`config.mk`:
```
export PLATFORM = asap7
export DESIGN_NAME = jtframe_dwnld_prog
export DESIGN_NICKNAME = d
export VERILOG_FILES = /design/src/rtl/jtframe_dwnld_pkg.sv /design/src/rtl/jtframe_dwnld_fifo.sv /design/src/rtl/jtframe_dwnld_prog.sv
export SDC_FILE = /design/constraint.sdc
export NUM_CORES = 1
export LEC_CHECK = 0
export CORE_ASPECT_RATIO = 1.5
export CORE_MARGIN = 1
export CORE_UTILIZATION = 46
export CORNER = TC
export DETAILED_ROUTE_END_ITERATION = 12
export DONT_BUFFER_PORTS = 1
export GPL_TIMING_DRIVEN = 0
export PLACE_DENSITY = 0.68
export SYNTH_ARGS = -nofsm -noshare
export SYNTH_HDL_FRONTEND = slang
export SYNTH_SLANG_ARGS = --single-unit
export TNS_END_PERCENT = 50
```
`constraint.sdc`:
```
# times in ps, capacitances in fF
create_clock -name clk -period 330 [get_ports clk]
set_input_delay 99 -clock clk [delete_from_list [all_inputs] [get_ports clk]]
set_output_delay 99 -clock clk [all_outputs]
set_load 1 [all_outputs]
```
`src/rtl/jtframe_dwnld_pkg.sv`:
```
// Shared types for the ROM download-to-SDRAM programming path:
// the queued byte entry, the write FSM states and the byte-lane masks.
package jtframe_dwnld_pkg;

    typedef struct packed {
        logic        isProm;
        logic [24:0] addr;
        logic [7:0]  data;
    } dwnld_entry_t;

    typedef enum logic [1:0] {
        IDLE,
        REQ,
        WAIT
    } dwnld_state_t;

    // Active-low byte enables: bit0 = low lane, bit1 = high lane
    localparam logic [1:0] MASK_LO   = 2'b10;
    localparam logic [1:0] MASK_HI   = 2'b01;
    localparam logic [1:0] MASK_NONE = 2'b11;

endpackage

```
`src/rtl/jtframe_dwnld_fifo.sv`:
```
// Small synchronous FIFO that soaks up SDRAM stalls during a download.
// A push arriving together with a pop is always taken, even when full.
module jtframe_dwnld_fifo
    import jtframe_dwnld_pkg::*;
#(
    parameter int DEPTH = 4
) (
    input  logic         clk,
    input  logic         rst,
    input  logic         push,
    input  logic         pop,
    input  dwnld_entry_t din,
    output dwnld_entry_t head,
    output logic         full,
    output logic         empty
);

    localparam int AW = $clog2(DEPTH);

    logic [AW:0]  wrPtr_q;
    logic [AW:0]  rdPtr_q;
    dwnld_entry_t mem_q [DEPTH];
    logic         pushOk;
    logic         popOk;

    assign empty  = (wrPtr_q == rdPtr_q);
    assign full   = (wrPtr_q[AW] != rdPtr_q[AW]) && (wrPtr_q[AW-1:0] == rdPtr_q[AW-1:0]);
    assign popOk  = pop & ~empty;
    assign pushOk = push & (~full | popOk);
    assign head   = mem_q[rdPtr_q[AW-1:0]];

    // Extra pointer MSB distinguishes full from empty when the indices match
    always_ff @(posedge clk or posedge rst) begin
        if (rst) begin
            wrPtr_q <= '0;
            rdPtr_q <= '0;
        end else begin
            if (pushOk) wrPtr_q <= wrPtr_q + (AW+1)'(1);
            if (popOk)  rdPtr_q <= rdPtr_q + (AW+1)'(1);
        end
    end

    always_ff @(posedge clk) begin
        if (pushOk) mem_q[wrPtr_q[AW-1:0]] <= din;
    end

endmodule

```
`src/rtl/jtframe_dwnld_prog.sv`:
```
// Turns the I/O-controller byte download stream into masked SDRAM word writes,
// diverting the PROM region to a one-cycle BRAM strobe and holding busy until drained.
module jtframe_dwnld_prog
    import jtframe_dwnld_pkg::*;
#(
    parameter int          SDRAMW     = 22,
    parameter int          DEPTH      = 4,
    parameter logic [24:0] PROM_START = 25'h1FF_FFFF,
    parameter bit          SWAB       = 1'b0
) (
    input  logic              clk,
    input  logic              rst,
    input  logic              downloading,
    input  logic [24:0]       ioctl_addr,
    input  logic [7:0]        ioctl_dout,
    input  logic              ioctl_wr,
    output logic [SDRAMW-1:0] prog_addr,
    output logic [7:0]        prog_data,
    output logic [1:0]        prog_mask,
    output logic              prog_we,
    input  logic              prog_ack,
    input  logic              prog_rdy,
    output logic              prom_we,
    output logic              dwnld_busy,
    output logic              overflow
);

    dwnld_state_t      state_q, state_d;
    logic [SDRAMW-1:0] progAddr_q, progAddr_d;
    logic [7:0]        progData_q, progData_d;
    logic [1:0]        progMask_q, progMask_d;
    logic              progWe_q, progWe_d;
    logic              promWe_q, promWe_d;
    logic              overflow_q;
    logic              downloading_q;

    dwnld_entry_t pushEntry;
    dwnld_entry_t head;
    logic         pushReq;
    logic         fifoPop;
    logic         fifoFull;
    logic         fifoEmpty;
    logic         inProm;
    logic         laneHi;
    logic         unusedHeadBits;

    assign pushReq          = ioctl_wr & downloading;
    assign inProm           = (ioctl_addr >= PROM_START);
    assign pushEntry.isProm = inProm;
    assign pushEntry.addr   = inProm ? (ioctl_addr - PROM_START) : ioctl_addr;
    assign pushEntry.data   = ioctl_dout;
    assign laneHi           = head.addr[0] ^ SWAB;
    assign unusedHeadBits   = ^head.addr;

    jtframe_dwnld_fifo #(
        .DEPTH (DEPTH)
    ) u_fifo (
        .clk   (clk),
        .rst   (rst),
        .push  (pushReq),
        .pop   (fifoPop),
        .din   (pushEntry),
        .head  (head),
        .full  (fifoFull),
        .empty (fifoEmpty)
    );

    // Write FSM: PROM bytes leave in one cycle, SDRAM bytes wait for ack then rdy before popping
    always_comb begin
        state_d    = state_q;
        progAddr_d = progAddr_q;
        progData_d = progData_q;
        progMask_d = progMask_q;
        progWe_d   = progWe_q;
        promWe_d   = 1'b0;
        fifoPop    = 1'b0;
        case (state_q)
            IDLE: begin
                if (!fifoEmpty) begin
                    progData_d = head.data;
                    if (head.isProm) begin
                        progAddr_d = head.addr[SDRAMW-1:0];
                        promWe_d   = 1'b1;
                        fifoPop    = 1'b1;
                    end else begin
                        progAddr_d = head.addr[SDRAMW:1];
                        progMask_d = laneHi ? MASK_HI : MASK_LO;
                        progWe_d   = 1'b1;
                        state_d    = REQ;
                    end
                end
            end
            REQ: begin
                if (prog_ack) begin
                    progWe_d = 1'b0;
                    if (prog_rdy) begin
                        fifoPop    = 1'b1;
                        progMask_d = MASK_NONE;
                        state_d    = IDLE;
                    end else begin
                        state_d = WAIT;
                    end
                end
            end
            WAIT: begin
                if (prog_rdy) begin
                    fifoPop    = 1'b1;
                    progMask_d = MASK_NONE;
                    state_d    = IDLE;
                end
            end
            default: begin
                progWe_d = 1'b0;
                state_d  = IDLE;
            end
        endcase
    end

    always_ff @(posedge clk or posedge rst) begin
        if (rst) begin
            state_q    <= IDLE;
            progAddr_q <= '0;
            progData_q <= '0;
            progMask_q <= MASK_NONE;
            progWe_q   <= 1'b0;
            promWe_q   <= 1'b0;
        end else begin
            state_q    <= state_d;
            progAddr_q <= progAddr_d;
            progData_q <= progData_d;
            progMask_q <= progMask_d;
            progWe_q   <= progWe_d;
            promWe_q   <= promWe_d;
        end
    end

    // A drop wins over the clear so a byte lost on the first cycle of a new download is still flagged
    always_ff @(posedge clk or posedge rst) begin
        if (rst) begin
            overflow_q    <= 1'b0;
            downloading_q <= 1'b0;
        end else begin
            downloading_q <= downloading;
            if (pushReq && fifoFull && !fifoPop) begin
                overflow_q <= 1'b1;
            end else if (downloading && !downloading_q) begin
                overflow_q <= 1'b0;
            end
        end
    end

    assign prog_addr  = progAddr_q;
    assign prog_data  = progData_q;
    assign prog_mask  = progMask_q;
    assign prog_we    = progWe_q;
    assign prom_we    = promWe_q;
    assign overflow   = overflow_q;
    assign dwnld_busy = downloading | ~fifoEmpty | (state_q != IDLE);

endmodule

```
`asap7_excerpts/config.mk`:
```
# Some lines of asap7/config.mk
# The design's config.mk overrides what is set with ?=.
export DONT_USE_CELLS          = *x1p*_ASAP7* *xp*_ASAP7*
export DONT_USE_CELLS          += SDF* ICG*
export MIN_ROUTING_LAYER       ?= M2
export MIN_CLK_ROUTING_LAYER   ?= M4
export MAX_ROUTING_LAYER       ?= M7
```
`asap7_excerpts/tech.lef`:
```
# Some lines of asap7/lef/asap7_tech_1x_201209.lef
LAYER M2
  TYPE ROUTING ;
  DIRECTION HORIZONTAL ;
  WIDTH 0.018 ;
  PITCH 0.045 0.036 ;
END M2
LAYER M3
  TYPE ROUTING ;
  DIRECTION VERTICAL ;
  PITCH 0.036 ;
  WIDTH 0.018 ;
END M3
LAYER M4
  TYPE ROUTING ;
  DIRECTION HORIZONTAL ;
  PITCH 0.048 ;
  WIDTH 0.024 ;
END M4
LAYER M5
  TYPE ROUTING ;
  DIRECTION VERTICAL ;
  PITCH 0.048 ;
  WIDTH 0.024 ;
END M5
LAYER M6
  TYPE ROUTING ;
  DIRECTION HORIZONTAL ;
  PITCH 0.064 ;
  WIDTH 0.032 ;
END M6
LAYER M7
  TYPE ROUTING ;
  DIRECTION VERTICAL ;
  PITCH 0.064 ;
  WIDTH 0.032 ;
  TYPE ROUTING ;
  DIRECTION VERTICAL ;
END M7
# Some lines of asap7/lef/asap7sc7p5t_28_R_1x_220121a.lef
SITE asap7sc7p5t
  CLASS CORE ;
  SIZE 0.054 BY 0.270 ;
END asap7sc7p5t
```
`asap7_excerpts/setRC.tcl`:
```
# Some lines of asap7/setRC.tcl
# kohm/um and fF/um, for estimates until the routed wires are extracted.
set_layer_rc -layer M2 -resistance 4.62311E-02 -capacitance 1.84542E-01
set_layer_rc -layer M3 -resistance 3.63251E-02 -capacitance 1.53955E-01
set_layer_rc -layer M4 -resistance 2.03083E-02 -capacitance 1.89434E-01
set_layer_rc -layer M5 -resistance 1.93005E-02 -capacitance 1.71593E-01
set_layer_rc -layer M6 -resistance 1.18619E-02 -capacitance 1.76146E-01
set_layer_rc -layer M7 -resistance 1.25311E-02 -capacitance 1.47030E-01
set_wire_rc -signal -resistance 3.23151E-02 -capacitance 1.73323E-01
set_wire_rc -clock -resistance 5.13971E-02 -capacitance 1.44549E-01
```
`asap7_excerpts/cells.lib`:
```
/* Parts of the Liberty data used for synthesis and timing (excerpt, values as in the source). It
   holds, for a selection of cell families, the type with the most total area after synthesis of run
   1. It also covers part of the worst setup path after synthesis of run 1. Some of that path's arcs
   have their delay table, with only the index points near the path's slews and loads. Of an arc's
   conditions, only those that set its delay on the path are kept. Units and nominal conditions, the
   same in each file, are given once. Everything else is left out. */
/* asap7/lib/NLDM/asap7sc7p5t_AO_RVT_TT_nldm_211120.lib.gz */
library (asap7sc7p5t_AO_RVT_TT_nldm_211120) {
  delay_model : table_lookup;
  capacitive_load_unit (1,ff);
  leakage_power_unit : "1pW";
  time_unit : "1ps";
  voltage_unit : "1V";
  nom_temperature : 25;
  nom_voltage : 0.7;
  operating_conditions (PVT_0P7V_25C) {
    process : 1;
    temperature : 25;
    voltage : 0.7;
  }
  lu_table_template (delay_template_7x7_x1) {
    variable_1 : input_net_transition;
    variable_2 : total_output_net_capacitance;
  }
  cell (AO21x1_ASAP7_75t_R) {
    area : 0.08748;
    pin (Y) {
      direction : output;
      function : "(A1 * A2) + (B)";
      timing () {
        related_pin : "B";
        timing_sense : positive_unate;
        timing_type : combinational;
        when : "(!A1 * A2)";
        cell_fall (delay_template_7x7_x1) {
          index_1 ("10, 20, 40");
          index_2 ("0.72, 1.44");
          values ( \
            "22.0584, 25.1099", \
            "24.6174, 27.6486", \
            "28.9417, 32.0751" \
          );
        }
      }
    }
    pin (A1) {
      direction : input;
      capacitance : 0.556025;
    }
    pin (A2) {
      direction : input;
      capacitance : 0.57002;
    }
    pin (B) {
      direction : input;
      capacitance : 0.570737;
    }
  }
  cell (AOI21x1_ASAP7_75t_R) {
    area : 0.11664;
    leakage_power () {
      value : 126.959;
    }
    pin (Y) {
      direction : output;
      function : "(!A1 * !B) + (!A2 * !B)";
    }
    pin (A1) {
      direction : input;
      capacitance : 1.11252;
    }
    pin (A2) {
      direction : input;
      capacitance : 0.963289;
    }
    pin (B) {
      direction : input;
      capacitance : 1.13437;
    }
  }
}
/* asap7/lib/NLDM/asap7sc7p5t_INVBUF_RVT_TT_nldm_220122.lib.gz */
library (asap7sc7p5t_INVBUF_RVT_TT_nldm_211120) {
  lu_table_template (delay_template_7x7_x1) {
    variable_1 : input_net_transition;
    variable_2 : total_output_net_capacitance;
  }
  cell (BUFx2_ASAP7_75t_R) {
    area : 0.0729;
    pin (Y) {
      direction : output;
      function : "A";
      timing () {
        related_pin : "A";
        timing_sense : positive_unate;
        timing_type : combinational;
        cell_fall (delay_template_7x7_x1) {
          index_1 ("5, 10, 20");
          index_2 ("2.88, 5.76, 11.52");
          values ( \
            "21.5177, 26.7805, 36.4587", \
            "23.2247, 28.4881, 38.1668", \
            "26.8191, 32.0155, 41.7962" \
          );
        }
      }
    }
    pin (A) {
      direction : input;
      capacitance : 0.534279;
    }
  }
  cell (INVx1_ASAP7_75t_R) {
    area : 0.04374;
    leakage_power () {
      value : 51.1588;
    }
    pin (Y) {
      direction : output;
      function : "!A";
    }
    pin (A) {
      direction : input;
      capacitance : 0.619928;
    }
  }
}
/* asap7/lib/NLDM/asap7sc7p5t_OA_RVT_TT_nldm_211120.lib.gz */
library (asap7sc7p5t_OA_RVT_TT_nldm_211120) {
  lu_table_template (delay_template_7x7_x1) {
    variable_1 : input_net_transition;
    variable_2 : total_output_net_capacitance;
  }
  cell (OA211x2_ASAP7_75t_R) {
    area : 0.11664;
    leakage_power () {
      value : 158.446;
    }
    pin (Y) {
      direction : output;
      function : "(A1 * B * C) + (A2 * B * C)";
      timing () {
        related_pin : "A2";
        timing_sense : positive_unate;
        timing_type : combinational;
        cell_fall (delay_template_7x7_x1) {
          index_1 ("20, 40");
          index_2 ("1.44, 2.88, 5.76");
          values ( \
            "35.7935, 39.7477, 46.1009", \
            "42.454, 46.3592, 52.7151" \
          );
        }
      }
    }
    pin (A1) {
      direction : input;
      capacitance : 0.488092;
    }
    pin (A2) {
      direction : input;
      capacitance : 0.516908;
    }
    pin (B) {
      direction : input;
      capacitance : 0.393812;
    }
    pin (C) {
      direction : input;
      capacitance : 0.404454;
    }
  }
}
/* asap7/lib/NLDM/asap7sc7p5t_SEQ_RVT_TT_nldm_220123.lib */
library (asap7sc7p5t_SEQ_RVT_TT_nldm_220123) {
  lu_table_template (delay_template_7x7) {
    variable_1 : input_net_transition;
    variable_2 : total_output_net_capacitance;
  }
  cell (DFFASRHQNx1_ASAP7_75t_R) {
    area : 0.37908;
    pin (QN) {
      direction : output;
      function : "IQN";
      timing () {
        related_pin : "CLK";
        timing_sense : non_unate;
        timing_type : rising_edge;
        cell_fall (delay_template_7x7) {
          index_1 ("5, 10");
          index_2 ("1.44, 2.88, 5.76");
          values ( \
            "58.133, 67.2161, 80.6453", \
            "59.8579, 68.9454, 82.3745" \
          );
        }
      }
    }
    pin (CLK) {
      direction : input;
      capacitance : 0.462899;
    }
    pin (D) {
      direction : input;
      capacitance : 0.561679;
    }
    pin (RESETN) {
      direction : input;
      capacitance : 0.73979;
    }
    pin (SETN) {
      direction : input;
      capacitance : 1.07945;
    }
    ff (IQN,IQNN) {
      clear : "!SETN";
      clocked_on : "CLK";
      next_state : "!D";
      preset : "!RESETN";
    }
  }
  cell (DFFHQNx1_ASAP7_75t_R) {
    area : 0.2916;
    leakage_power () {
      value : 229.737;
    }
    pin (QN) {
      direction : output;
      function : "IQN";
    }
    pin (CLK) {
      direction : input;
      capacitance : 0.474736;
    }
    pin (D) {
      direction : input;
      capacitance : 0.558822;
    }
    ff (IQN,IQNN) {
      clocked_on : "CLK";
      next_state : "!D";
    }
  }
}
/* asap7/lib/NLDM/asap7sc7p5t_SIMPLE_RVT_TT_nldm_211120.lib.gz */
library (asap7sc7p5t_SIMPLE_RVT_TT_nldm_211120) {
  lu_table_template (delay_template_7x7_x1) {
    variable_1 : input_net_transition;
    variable_2 : total_output_net_capacitance;
  }
  cell (XOR2x2_ASAP7_75t_R) {
    area : 0.16038;
    pin (Y) {
      direction : output;
      function : "(A * !B) + (!A * B)";
      timing () {
        related_pin : "A";
        timing_sense : positive_unate;
        timing_type : combinational;
        when : "!B";
        cell_fall (delay_template_7x7_x1) {
          index_1 ("20, 40, 80");
          index_2 ("1.44, 2.88");
          values ( \
            "30.7629, 34.3756", \
            "37.2892, 40.904", \
            "47.2866, 51.0769" \
          );
        }
      }
    }
    pin (A) {
      direction : input;
      capacitance : 0.920837;
    }
    pin (B) {
      direction : input;
      capacitance : 0.972031;
    }
  }
}
```
* Word-level counts from Yosys, hierarchy flattened
Memories as Yosys holds them, arrays and structs flattened.
Index checks and enable logic that the tools add are counted.
** Operators by class
- Equality and inequality tests :: 9
- Reduce and logical (&&, ||, !) cells :: 14
- Muxes and demuxes :: 28
- Order comparisons :: 1
- Bitwise gates (word level) :: 9
- Add/sub/neg operators :: 3
** Operator list (number)
- $ge A25 B25 Y1 const B :: 1
- $mux W25 :: 1
- $sub A25 B25 Y25 const B :: 1
- $mux W22 :: 1
- $mux W2 :: 10
- $mux W1 :: 12
- $pmux W2 S3 :: 2
- $reduce_and A4 Y1 :: 3
- $ne A2 B2 Y1 const B :: 4
- $add A3 B1 Y3 const B :: 2
- $pmux W1 S3 :: 2
- $logic_and A1 B1 Y1 :: 4
- $reduce_bool A2 Y1 :: 2
- $and A1 B1 Y1 :: 3
- $eq A3 B3 Y1 :: 1
- $not A1 Y1 :: 3
- $or A1 B1 Y1 :: 3
- $reduce_bool A3 Y1 :: 1
- $eq A2 B1 Y1 const B :: 1
- $eq A2 B2 Y1 :: 1
- $eq A2 B2 Y1 const B :: 1
- $logic_not A1 Y1 :: 2
- $logic_not A2 Y1 :: 1
- $reduce_and A2 Y1 :: 1
- $ne A1 B1 Y1 :: 1
** Storage, ports and cells
- Register bits :: 44
- Memories kept :: 1
- RAM bits :: 136
- Output and inout port bits :: 36
- Bits of input ports :: 39
** Memory list
- u_fifo.mem_q :: depth 4, width 34, rd ports 1, clocked after Yosys merged registers in 0, write ports 1, RTL line jtframe_dwnld_fifo.sv:22 : dwnld_entry_t mem_q [DEPTH];

* Logic depth before layout (Yosys ltp)
Gate-level depths: netlist of run 1.
An unclocked memory read counts as a cell.
- Word-level depth :: 9
- Depth in mapped cells :: 9

* Modules after synthesis
Synthesis of run 1 repeated with hierarchy kept, for this count alone.
** Unflattened totals
- Cell total of the unflattened synthesis :: 1008
- Area total of the unflattened synthesis :: 131.030 µm²
** By module, submodules not included
- jtframe_dwnld_fifo :: seq. area each 41.932 µm², cells an instance 757, times used 1, area each 97.263 µm²
- jtframe_dwnld_prog :: seq. area each 14.405 µm², cells an instance 251, times used 1, area each 33.767 µm²

* Worst setup path after synthesis of run 1
No wires, ideal clock.
- Kind :: register to register
- From :: reg u_fifo.rdPtr_q[0]
- To :: mem u_fifo.mem_q[0][21] in the netlist's numbering
- Setup time :: 21.2 ps
- Clock period less this slack :: 316.4 ps
- Setup slack :: 13.6 ps
- Cell stages (with the launch flop) :: 9
- Arrival :: 295.3 ps
- Data required time :: 308.8 ps
- Cells stage by stage :: DFFASRHQNx1 -> XOR2x2 -> OR3x1 -> AO21x1 -> BUFx3 -> BUFx4f -> BUFx2 -> OA211x2 -> AOI21x1
** On the way
- Word-level cells in the longest chain between the ends :: 9
- Elaborated cells between the ends (all ways) :: 14
** Ends and longest elaborated chain
- from (decl) :: RTL line jtframe_dwnld_fifo.sv:21 : logic [AW:0] rdPtr_q;
- from (signal assigned) :: RTL line jtframe_dwnld_fifo.sv:39 : if (popOk) rdPtr_q <= rdPtr_q + (AW+1)'(1);
- $mem_v2 Z4 W34
- $mux W1 :: RTL line jtframe_dwnld_prog.sv:81 : if (head.isProm) begin
- $mux W1 :: RTL line jtframe_dwnld_prog.sv:79 : if (!fifoEmpty) begin
- $pmux W1 S3 :: RTL line jtframe_dwnld_prog.sv:77 : case (state_q)
- $and A1 B1 Y1 :: RTL line jtframe_dwnld_fifo.sv:28 : assign popOk = pop & ~empty;
- $or A1 B1 Y1 (*) :: RTL line jtframe_dwnld_fifo.sv:29 : assign pushOk = push & (~full | popOk);
- $and A1 B1 Y1 (*) :: RTL line jtframe_dwnld_fifo.sv:29
- $mux W1 (*) :: RTL line jtframe_dwnld_fifo.sv:44 : if (pushOk) mem_q[wrPtr_q[AW-1:0]] <= din;
- $mux W1 (not written as such) (*) :: RTL line jtframe_dwnld_fifo.sv:44
- to (decl) :: RTL line jtframe_dwnld_fifo.sv:22
Every way passes the cells marked *; elsewhere a longest branch is shown, timed or not.

* Final worst setup path of run 1
- From :: reg u_fifo.rdPtr_q[2]
- To :: out dwnld_busy
** On the way
- Word-level cells in the longest chain between the ends :: 4
** Ends and longest elaborated chain
- $eq A3 B3 Y1 :: RTL line jtframe_dwnld_fifo.sv:26 : assign empty = (wrPtr_q == rdPtr_q);
- $not A1 Y1 (no line)
- $or A1 B1 Y1 (2 in a row) :: RTL line jtframe_dwnld_prog.sv:158 : assign dwnld_busy = downloading | ~fifoEmpty | (state_q != IDLE);
- to (decl) :: RTL line jtframe_dwnld_prog.sv:24 : output logic dwnld_busy,
Every way passes these cells.

* Use of the excerpt's cells after synthesis of run 1
** Instances and area
- DFFHQNx1 :: number 128, area 37.325 µm²
- OA211x2 :: number 215, area 25.078 µm²
- DFFASRHQNx1 :: number 44, area 16.680 µm²
- AOI21x1 :: number 98, area 11.431 µm²
- AO21x1 :: number 83, area 7.261 µm²
- INVx1 :: number 144, area 6.299 µm²
- BUFx2 :: number 67, area 4.884 µm²
- XOR2x2 :: number 4, area 0.642 µm²
- other types (24) :: number 199, area 19.712 µm²
- total :: number 982, area 129.310 µm²

* Cell delays on the worst setup path before layout of run 1
No wires, ideal clock.
** Launch
- Kind :: register to register
- Clock arrival at the launching flip-flop :: 0.0 ps
** Arcs
- DFFASRHQNx1 :: timing arc CLK -> QN, transitions rise -> fall, slew at the input 0.0 ps, load capacitance 4.76 fF, cell delay 74.3 ps
- XOR2x2 :: timing arc A -> Y, transitions fall -> fall, slew at the input 50.1 ps, load capacitance 2.17 fF, cell delay 41.7 ps
- OR3x1 :: timing arc C -> Y, transitions fall -> fall, slew at the input 15.1 ps, load capacitance 0.57 fF, cell delay 29.4 ps
- AO21x1 :: timing arc B -> Y, transitions fall -> fall, slew at the input 11.0 ps, load capacitance 0.63 fF, cell delay 21.9 ps
- BUFx3 :: timing arc A -> Y, transitions fall -> fall, slew at the input 9.4 ps, load capacitance 6.95 fF, cell delay 25.5 ps
- BUFx4f :: timing arc A -> Y, transitions fall -> fall, slew at the input 20.1 ps, load capacitance 5.52 fF, cell delay 25.7 ps
- BUFx2 :: timing arc A -> Y, transitions fall -> fall, slew at the input 14.0 ps, load capacitance 5.17 fF, cell delay 28.8 ps
- OA211x2 :: timing arc A2 -> Y, transitions fall -> fall, slew at the input 21.8 ps, load capacitance 1.13 fF, cell delay 35.5 ps
- AOI21x1 :: timing arc B -> Y, transitions fall -> rise, slew at the input 14.5 ps, load capacitance 0.56 fF, cell delay 12.5 ps
** At the end point
- Arrival :: 295.3 ps
- Data required time :: 308.8 ps
- Setup slack :: 13.6 ps

==> results of run 1 <==
==> worst reg2reg max path, stage by stage, from the launching register on <==
cell and delay [ps]:
DFFASRHQNx1 63, BUFx3 25, XNOR2x2 34, OR3x1 26
AO21x1 24, BUFx4f 26, BUFx6f 29, BUFx3 29
OA211x2 42, AOI21x1 13
==> state kept, by name, indices dropped and copies added (netlist names) <==
| signal | flops |
|---|---|
| prom_we | 1 |
| overflow | 1 |
| downloading_q | 1 |
| prog_addr | 22 |
| prog_mask | 2 |
| u_fifo.rdPtr_q | 3 |
| state_q | 2 |
| u_fifo.mem_q | 128 |
| prog_data | 8 |
| prog_we | 1 |
| u_fifo.wrPtr_q | 3 |
==> cell usage in the layout, fill, tap and decap left out, types with 13 or more instances in the layout <==
master	instances
DFFHQNx1	128
OA21x2	15
OA211x2	215
BUFx2	53
BUFx3	40
OR2x2	22
AOI21x1	98
BUFx4f	13
TIEHIx1	44
NAND2x1	68
INVx1	143
AO21x1	83
DFFASRHQNx1	44
BUFx10	19
OR4x1	23
==> cell families (layout without fill, tap and decap cells) <==
| logic type | Yosys count | count (layout) | synth area share, % |
|---|---|---|---|
| AOI/OAI and AO/OA | 418 | 419 | 35.78 |
| buffers and inverters | 237 | 291 | 10.99 |
| DFF | 172 | 172 | 41.76 |
| and+or+nand+nor | 143 | 143 | 10.08 |
| xor gates and xnor gates | 10 | 10 | 1.252 |
| adders and majority gates | 1 | 1 | 0.1015 |
| other | 1 | 44 | 0.03383 |
==> metal layers <==
metal / up-vias / track usage (%)
M6: 0 / 0
M7: - / 0
M3: 543 / 25.77
M4: 83 / 3.233
M5: 2 / 2.761
M1: 3562 / -
M2: 5278 / 21.33
==> power by group <==
group / switching, mW / internal, mW
combinational: 1.17 / 1.11
sequential: 0.187 / 1.16
clock: 0.229 / 0.355
total: 1.58 / 2.63
==> area by class of cell <==
type | count | share of cell area [%]
clock inverter | 1 | 0.05047
sequential | 172 | 37.39
tie | 44 | 1.333
inverter | 145 | 4.411
tap | 150 | 3.028
timing repair buffer | 25 | 1.807
multi-input combinational | 573 | 42.34
clock buffer | 31 | 4.008
buffer | 89 | 5.633
==> final timing paths <==
kind                                          start                   to  depth (start not counted)
worst max register to register    u_fifo.rdPtr_q[2]  u_fifo.mem_q[0][13]                          9
worst min register to register  u_fifo.mem_q[2][25]  u_fifo.mem_q[2][25]                          1
min in group clk                        downloading        downloading_q                          1
worst min-delay path                            rst        prog_addr[21]                          1
max in group asynchronous                       rst         prog_mask[1]                          2
worst max-delay path              u_fifo.rdPtr_q[2]           dwnld_busy                          3
==> repair_timing <==
item                                    4_1_cts  5_1_grt
resized for setup                            10       22
hold buffers                                  2        0
pin swaps                                     6        4
setup buffers                                12        6
gates cloned                                  0        5
endpoints found under the setup margin      153      128
hold endpoints to repair                      2        0
==> reports/qor.yml, run 1 <==
outcome:
  outcome: "finished with violations"
  violations: "negative setup slack"
power:
  p_per_area_nw_per_um2: 29150
  ir_drop_v: 0.006767
  total_power_mw: 4.210
  p_leak_nw: 121.3
placement:
  io_buffer_count: 0
  gp_routability_congestion: 0.5726
  hpwlAfterDp_microns: 2369
  placed_cell_area_sq_um: 135.9
  placed_cells_incl_taps: 1176
  setup_slack_after_placement_ps: -27.61
sta:
  setup_violations: 1
  timing.slew.headroom_pct: 69.96
  worst_pin_slew_ps: 96.12
  finalHoldWorstSlack_ps: 11.26
  final.min_clock_period_ps: 359.4
  final_hold_violation_count: 0
  final_sum_of_negative_setup_slack_ps: -29.42
  fin_crit_sh_pct: 108.9
  rsz0062_at_grt: "true"
  skew_ps: 6.003
  slew_violations: 0
  setup_ws_ps: -29.42
  maxClockFrequency_ghz: 2.782
global_routing:
  grt_use_total_pct: 11.05
  grt_first_pass_wirelength_microns: 4764
  pin_count_of_the_biggest_net_entering_global_routing: 26
  globalRouteOverflowTotal: 0
  grt_pass1_vias: 8584
floorplanning:
  floorplan.initialDensity_pct: 46.74
  design.die.area_sq_um: 353.5
  fp-row-count: 75
  floorplan.die.width_microns: 15.69
  io-pin-count: 75
  core_area_sq_um: 276.7
  dieHeight_microns: 22.53
layout:
  syn_to_final_growth_pct: 11.69
  layout.cell_area.non_filler_sq_um: 144.4
  fillCellCount: 1514
  drive_above_1_share_pct: 38.52
  antenna_cells_inserted: 0
  register_area_sq_um: 54.00
  finish.utilization_pct: 52.21
  fin_cells: 1230
  multi_input_comb_area_sq_um: 61.15
  final_net_count: 1106
clocking:
  cts_h_tree_depth: 4
  cts_buffer_depth: 2
  cts_made_buffers: 17
  ctsRootBufferMaster: "BUFx4"
  cts_tree: "done"
  worst_skew_pair_later_pin_latency_ps: 88
  clock_transition_at_the_registers_of_the_reported_paths_ps: 16
  clock_sink_count: 172
routing:
  drt.antenna.violating_nets: 0
  starting_drc_count_in_detailed_routing: 227
  finalWirelength_microns: 3231
  wl_m2_microns: 1025
  dr_top_layer: "M6"
  post_drt_wl_per_cell_microns: 2.627
  first_drt_pass_iteration_count: 4
  wl_m4_microns: 303
  via_count: 9468
  via_density_per_instance: 7.698
  wl_m3_microns: 1794
  post-route-drc-count: 0
yosys:
  yosysSeqAreaShare_pct: 41.76
  synth_area_leader: "DFFHQNx1"
  yosys.cell_types.count: 32
  syn-instance-count: 982
  syn-cell-area_sq_um: 129.3
  synthDominantCellAreaShare_pct: 28.86
  syn-mean-instance-area_sq_um: 0.1317
  synth-warning-count: 1
  ys_top_cells_by_area: "DFFHQNx1 29%, OA211x2 19%, DFFASRHQNx1 13%, AOI21x1 8.8%, AO21x1 5.6%"
  ys_ff_latch: 172
  synth-async-reset-ratio_pct: 25.58
  synth-main-ff-cell: "DFFHQNx1"
  synth_top_cells_by_count: "215 x OA211x2, 144 x INVx1, 128 x DFFHQNx1, 98 x AOI21x1, 83 x AO21x1"
  synth.most_common_cell: "OA211x2"
setup_path:
  cpMaxStageDelayCell: "DFFASRHQNx1"
  crit_path_end_kind: "output port"
  crit_chain: "XOR2x2, OR3x1, OR4x1"
  crit_path_start_kind: "flip-flop"
  worst-r2r-setup-slack_ps: 5
  critical_path_class: "reg -> out"
  cp_max_fo: 2
  critical-path-max-stage-delay_ps: 65
  cpLargestDelayFamily: "simple AND/OR/NAND/NOR gates"
  critical_path_buf_inv_count: 0
  critical_path_arrival_ps: 260
  worst-endpoint-required_ps: 231
hold_path:
  timing.hold.worst.class: "in -> async"
flow_run:
  max_cap_violation_count: 0
Power figures use the tool's default switching activity.
==> run 2: changes to the inputs <==
--- a/config.mk
+++ b/config.mk
@@ -5,14 +5,15 @@
 export SDC_FILE = /design/constraint.sdc
 export NUM_CORES = 1
 export LEC_CHECK = 0
+export CELL_PAD_IN_SITES_DETAIL_PLACEMENT = 1
+export CELL_PAD_IN_SITES_GLOBAL_PLACEMENT = 2
 export CORE_ASPECT_RATIO = 1.5
-export CORE_MARGIN = 1
-export CORE_UTILIZATION = 46
+export CORE_UTILIZATION = 42
 export CORNER = TC
 export DETAILED_ROUTE_END_ITERATION = 12
 export DONT_BUFFER_PORTS = 1
 export GPL_TIMING_DRIVEN = 0
-export PLACE_DENSITY = 0.68
+export PLACE_DENSITY = 0.86
 export SYNTH_ARGS = -nofsm -noshare
 export SYNTH_HDL_FRONTEND = slang
 export SYNTH_SLANG_ARGS = --single-unit
==> run 2 against run 1 <==
  * The flow still finishes with violations (negative setup slack)
  * Sequential cell count unchanged
  * Sequential share of layout area fell by 2.0 points
  * First-iteration DRC count down 10%
  * Clock power is 27% higher
  * Critical endpoint unchanged
  * Highest routed layer is now M5
==> reports/qor.yml, run 2 (synthesis results as in run 1) <==
floorplanning:
  core_area_sq_um: 304.1
  fp-row-count: 79
  design.die.area_sq_um: 383.5
  floorplan.die.width_microns: 16.33
  floorplan.initialDensity_pct: 42.52
  io-pin-count: 75
  dieHeight_microns: 23.49
layout:
  register_area_sq_um: 54.00
  drive_above_1_share_pct: 39.64
  syn_to_final_growth_pct: 18.09
  mostFrequentLayoutCells: "215 x OA211x2, 144 x INVx1, 128 x DFFHQNx1"
  fillCellCount: 1982
  multi_input_comb_area_sq_um: 61.10
  antenna_cells_inserted: 0
  layout.cell_area.non_filler_sq_um: 152.7
  final_net_count: 1126
  largest_register_ff_count: 128
  most_common_cell_after_layout_fill_and_taps_aside: "OA211x2"
routing:
  via_count: 9429
  starting_drc_count_in_detailed_routing: 204
  first_drt_pass_iteration_count: 4
  post-route-drc-count: 0
  drt.antenna.violating_nets: 0
  via_density_per_instance: 7.495
  finalWirelength_microns: 3319
  post_drt_wl_per_cell_microns: 2.638
placement:
  placed_cell_area_sq_um: 136.1
  gp_routability_congestion: 0.5741
  hpwlAfterDp_microns: 2461
  io_buffer_count: 0
setup_path:
  cpLargestDelayFamily: "simple AND/OR/NAND/NOR gates"
  crit_path_end_kind: "output port"
  crit_path_start_kind: "flip-flop"
  critical_path_arrival_ps: 257
  cpMaxStageDelayCell: "DFFASRHQNx1"
  critical_path_class: "reg -> out"
  regToRegStartpoint: "u_fifo.rdPtr_q[1]"
  critical_path_buf_inv_count: 0
  depth_of_the_worst_register_to_register_path: 11
  critical-path-max-stage-delay_ps: 65
  cp_max_fo: 3
  worst-endpoint-required_ps: 231
  crit_chain: "XOR2x2, OR3x1, OR4x1"
  worst-r2r-setup-slack_ps: -13
  rr_endpoint: "u_fifo.mem_q[0][28]"
power:
  ir_drop_v: 0.009619
  total_power_mw: 4.695
  p_leak_nw: 138.4
  p_per_area_nw_per_um2: 30740
sta:
  skew_ps: 6.874
  setup_violations: 87
  timing.slew.headroom_pct: 59.38
  rsz0062_at_grt: "true"
  final.min_clock_period_ps: 355.7
  worst_pin_slew_ps: 130.0
  setup_ws_ps: -25.71
  fin_crit_sh_pct: 107.8
  final_hold_violation_count: 0
  slew_violations: 0
  maxClockFrequency_ghz: 2.811
hold_path:
  min_path_cells: 0
  timing.hold.worst.class: "in -> reg"
  whs_endpoint: "downloading_q"
  worst_hold_launch: "downloading"
outcome:
  outcome: "finished with violations"
  violations: "negative setup slack"
clocking:
  worst_skew_pair_later_pin_latency_ps: 80
  ctsRootBufferMaster: "BUFx8"
  cts_stage_hold_buffer_count: 0
  cts_tree: "done"
  cts_buffer_depth: 2
  cts_made_buffers: 17
  cts_h_tree_depth: 4
  clock_transition_at_the_registers_of_the_reported_paths_ps: 14
  clock_sink_count: 172
global_routing:
  pin_count_of_the_biggest_net_entering_global_routing: 26
  grt_first_pass_wirelength_microns: 4760
  grt_pass1_vias: 8886
  grt_use_total_pct: 10.09
  globalRouteOverflowTotal: 0
flow_run:
  max_cap_violation_count: 0
## run 2: cell count changes in the layout (fill, tap and decap cells not counted), moves of 3 or more
cell,previous run,this run
BUFx2,53,43
BUFx8,0,3
BUFx10,19,6
BUFx4,3,0
BUFx12f,2,24
BUFx16f,1,16
BUFx6f,12,20
## run 2: metal layers
| metal | GRT usage [%] | wire length (microns) | vias to the layer above |
|---|---|---|---|
| M1 | - | - | 3599 |
| M5 | 2.441 | 69 | 0 |
| M6 | 0 | 0 | 0 |
| M2 | 19.18 | 1104 | 5328 |
| M4 | 2.581 | 233 | 70 |
| M3 | 24.10 | 1910 | 432 |
| M7 | 0 | 0 | - |
## run 2: through the flow
stage	setup WS [ps]	cells	TNS (ps)	util (%)	hold slack, ps
6_report	-25.71	1258	-474.3	50.22	5.254
5_1_grt	-36.39	1258	-1449	50.22	1.228
4_1_cts	-27.25	1228	-27.80	47.88	2.392
3_5_place_dp	-30.39	1184	-2772	44.75	51.90
3_3_place_gp	-31.57	1183	-2840	44.66	51.26
2_1_floorplan	13.57	1025	0	-	50.11
## run 2: layout make-up
type / instances / area share, %
buffer: 89 / 6.808
clock buffer: 30 / 5.042
clock inverter: 2 / 0.07639
inverter: 145 / 4.173
multi-input combinational: 572 / 40.02
sequential: 172 / 35.37
tap: 158 / 3.017
tie: 44 / 1.260
timing repair buffer: 46 / 4.239
## run 2: repair_timing
action,CTS,global route
gates resized for setup,22,92
gates cloned,1,14
setup buffers,13,18
endpoints found under the setup margin,159,150
pin swaps,9,57
## run 2: worst max-delay path by stage
| stage | slack (ps) | cells past startpoint | endpoint | startpoint |
|---|---|---|---|---|
| global placement | -32 | 8 | u_fifo.mem_q[3][7] | u_fifo.rdPtr_q[0] |
| detailed placement | -30 | 8 | u_fifo.mem_q[3][4] | u_fifo.rdPtr_q[0] |
| floorplan | 14 | 8 | u_fifo.mem_q[0][21] | u_fifo.rdPtr_q[0] |
| global route | -36 | 3 | dwnld_busy | u_fifo.rdPtr_q[1] |
| CTS | -27 | 3 | dwnld_busy | u_fifo.rdPtr_q[1] |
| finish | -26 | 3 | dwnld_busy | u_fifo.rdPtr_q[1] |
## run 2: where the power goes
| group | switching [mW] | total (mW) | internal [mW] |
|---|---|---|---|
| clock network | 0.256 | 0.742 | 0.486 |
| logic | 1.23 | 2.60 | 1.37 |
| registers | 0.190 | 1.35 | 1.16 |
| total | 1.68 | 4.69 | 3.02 |
==> run 3: changes to the inputs <==
--- a/config.mk
+++ b/config.mk
@@ -8,12 +8,12 @@
 export CELL_PAD_IN_SITES_DETAIL_PLACEMENT = 1
 export CELL_PAD_IN_SITES_GLOBAL_PLACEMENT = 2
 export CORE_ASPECT_RATIO = 1.5
-export CORE_UTILIZATION = 42
+export CORE_UTILIZATION = 46
 export CORNER = TC
 export DETAILED_ROUTE_END_ITERATION = 12
 export DONT_BUFFER_PORTS = 1
 export GPL_TIMING_DRIVEN = 0
-export PLACE_DENSITY = 0.86
+export PLACE_DENSITY = 0.92
 export SYNTH_ARGS = -nofsm -noshare
 export SYNTH_HDL_FRONTEND = slang
 export SYNTH_SLANG_ARGS = --single-unit
==> constraint.sdc (replaced) <==
# times in ps, capacitances in fF
create_clock -name clk -period 437 [get_ports clk]
set_input_delay 131.1 -clock clk [delete_from_list [all_inputs] [get_ports clk]]
set_output_delay 131.1 -clock clk [all_outputs]
set_load 1 [all_outputs]
==> run 3 against run 2 <==
  * The run now ends clean
  * Largest power group unchanged
  * Hold slack improved by 22 ps
  * Via count decreased by 2.5%
  * Core utilization increased by 0.91 points
  * Global-route usage increased by 0.92 points
  * Sequential cell count unchanged
  * Clock skew decreased by 0.45 ps
  * Non-clock buffer count decreased by 38
  * Cell area decreased by 7.4%
  * Final cell count decreased by 3.7%
  * Clock power decreased by 46%
==> reports/qor.yml, run 3 (synthesis results as in run 1) <==
outcome:
  outcome: "finished clean"
floorplanning:
  fp-row-count: 75
  io-pin-count: 75
  core_area_sq_um: 276.7
  floorplan.initialDensity_pct: 46.74
  design.die.area_sq_um: 353.5
  floorplan.die.width_microns: 15.69
  dieHeight_microns: 22.53
clocking:
  gates_resized_cts_repair: 0
  cts_tree: "done"
  clock_transition_at_the_registers_of_the_reported_paths_ps: 16
  worst_skew_pair_later_pin_latency_ps: 88
  ctsRootBufferMaster: "BUFx4"
  cts_made_buffers: 17
  clock_sink_count: 172
  cts_h_tree_depth: 4
  cts_buffer_depth: 2
layout:
  register_area_sq_um: 54.00
  largest_register_ff_count: 128
  fin_cells: 1212
  drive_above_1_share_pct: 37.48
  finish.utilization_pct: 51.13
  fillCellCount: 1866
  syn_to_final_growth_pct: 9.381
  antenna_cells_inserted: 0
  final_net_count: 1088
  most_common_cell_after_layout_fill_and_taps_aside: "OA211x2"
  multi_input_comb_area_sq_um: 61.05
  mostFrequentLayoutCells: "215 x OA211x2, 143 x INVx1, 128 x DFFHQNx1"
sta:
  setup_ws_ps: 18.91
  maxClockFrequency_ghz: 2.392
  skew_ps: 6.426
  final_hold_violation_count: 0
  rsz0062_at_grt: "false"
  slew_violations: 0
  final.min_clock_period_ps: 418.1
  worst_pin_slew_ps: 107.6
  setup_violations: 0
  timing.slew.headroom_pct: 66.37
  final_sum_of_negative_setup_slack_ps: 0
  fin_crit_sh_pct: 95.67
setup_path:
  rr_endpoint: "u_fifo.mem_q[3][5]"
  cpMaxStageDelayCell: "DFFASRHQNx1"
  critical-path-max-stage-delay_ps: 72
  depth_of_the_worst_register_to_register_path: 9
  crit_chain: "XOR2x2, OR3x1, OR4x1"
  cpLargestDelayFamily: "simple AND/OR/NAND/NOR gates"
  crit_path_start_kind: "flip-flop"
  critical_path_class: "reg -> out"
  worst-endpoint-required_ps: 306
  worst-r2r-setup-slack_ps: 87
  critical_path_buf_inv_count: 0
  crit_path_end_kind: "output port"
  worstSetupPathDepth: 3
  cp_max_fo: 5
  regToRegStartpoint: "u_fifo.rdPtr_q[1]"
  critical_path_arrival_ps: 287
power:
  sw_frac_of_total_pct: 38.31
  power.clock.fraction_pct: 13.1
  internal_power_mw: 1.880
  power.net_switching_mw: 1.168
  p_leak_nw: 116.3
  p_comb_share_pct: 53.4
  fraction_of_power_consumed_by_sequential_logic_pct: 33.5
  p_per_area_nw_per_um2: 21550
  ir_drop_v: 0.005067
  total_power_mw: 3.047
routing:
  via_count: 9194
  first_drt_pass_iteration_count: 4
  post-route-drc-count: 0
  post_drt_wl_per_cell_microns: 2.597
  starting_drc_count_in_detailed_routing: 243
  via_density_per_instance: 7.586
  finalWirelength_microns: 3148
  drt.antenna.violating_nets: 0
hold_path:
  whs_endpoint: "downloading_q"
  timing.hold.worst.class: "in -> reg"
  min_path_cells: 0
  worst_hold_launch: "downloading"
placement:
  hpwlAfterDp_microns: 2441
  gp_routability_congestion: 0.5801
  setup_slack_after_placement_ps: 72.19
  io_buffer_count: 0
  placed_cells_incl_taps: 1176
flow_run:
  max_cap_violation_count: 0
global_routing:
  grt_first_pass_wirelength_microns: 4751
  grt_pass1_vias: 8923
  globalRouteOverflowTotal: 0
  grt_use_total_pct: 11.01
  pin_count_of_the_biggest_net_entering_global_routing: 24
==> run 3: power by group through the flow <==
stage                     sequential, mW  combinational (mW)  clock, mW
final                               1.02                1.63      0.399
after floorplan                     1.03                1.37          0
after detailed placement            1.05                1.61          0
after CTS                           1.03                1.62      0.402
after global placement              1.04                1.59          0
after global routing                1.03                1.70      0.416
==> run 3: layer usage <==
metal  vias to the layer above  routed length (microns)  track usage (%)
M1                        3523                        -                -
M2                        5192                     1005            20.24
M3                         409                     1802            26.34
M4                          70                      254            3.133
M5                           0                       86            3.069
M6                           0                        0                0
M7                           -                        0                0
==> run 3: area by class of cell <==
| type | instances | share of cell area, % |
|---|---|---|
| multi-input combinational | 572 | 43.16 |
| clock buffer | 29 | 3.494 |
| timing repair buffer | 5 | 0.4742 |
| sequential | 172 | 38.18 |
| tap | 150 | 3.092 |
| clock inverter | 3 | 0.1752 |
| tie | 44 | 1.361 |
| buffer | 92 | 5.556 |
| inverter | 145 | 4.505 |
==> run 3: what timing repair did <==
| action | CTS | global route |
|---|---|---|
| pin swaps | 0 | 0 |
| hold buffers | 0 | 0 |
| hold endpoints to repair | 0 | 0 |
| setup buffers | 2 | 2 |
| endpoints found under the setup margin | 1 | 1 |
==> run 3: worst max-delay path by stage <==
stage                 startpoint             endpoint
6_report       u_fifo.rdPtr_q[2]           dwnld_busy
5_1_grt        u_fifo.rdPtr_q[2]           dwnld_busy
4_1_cts        u_fifo.wrPtr_q[1]           dwnld_busy
3_5_place_dp      ioctl_addr[20]  u_fifo.mem_q[1][33]
3_3_place_gp      ioctl_addr[20]  u_fifo.mem_q[1][33]
2_1_floorplan     ioctl_addr[20]  u_fifo.mem_q[1][33]
==> run 3: metrics by stage <==
stage	instance area, sq um	hold slack (ps)
after floorplan	131.2	50.11
after global placement	135.6	51.46
after detailed placement	135.9	52.38
after CTS	141.3	23.75
after global routing	141.4	19.28
final	141.4	27.71
==> run 3: worst reg2reg max path, stage delays in order, from the launching register on <==
cell and delay, ps:
DFFASRHQNx1 68, BUFx3 30, BUFx6f 23, OA211x2 33
BUFx3 25, OA21x2 28, BUFx6f 22, OAI21x1 37
BUFx3 43, AO21x1 27
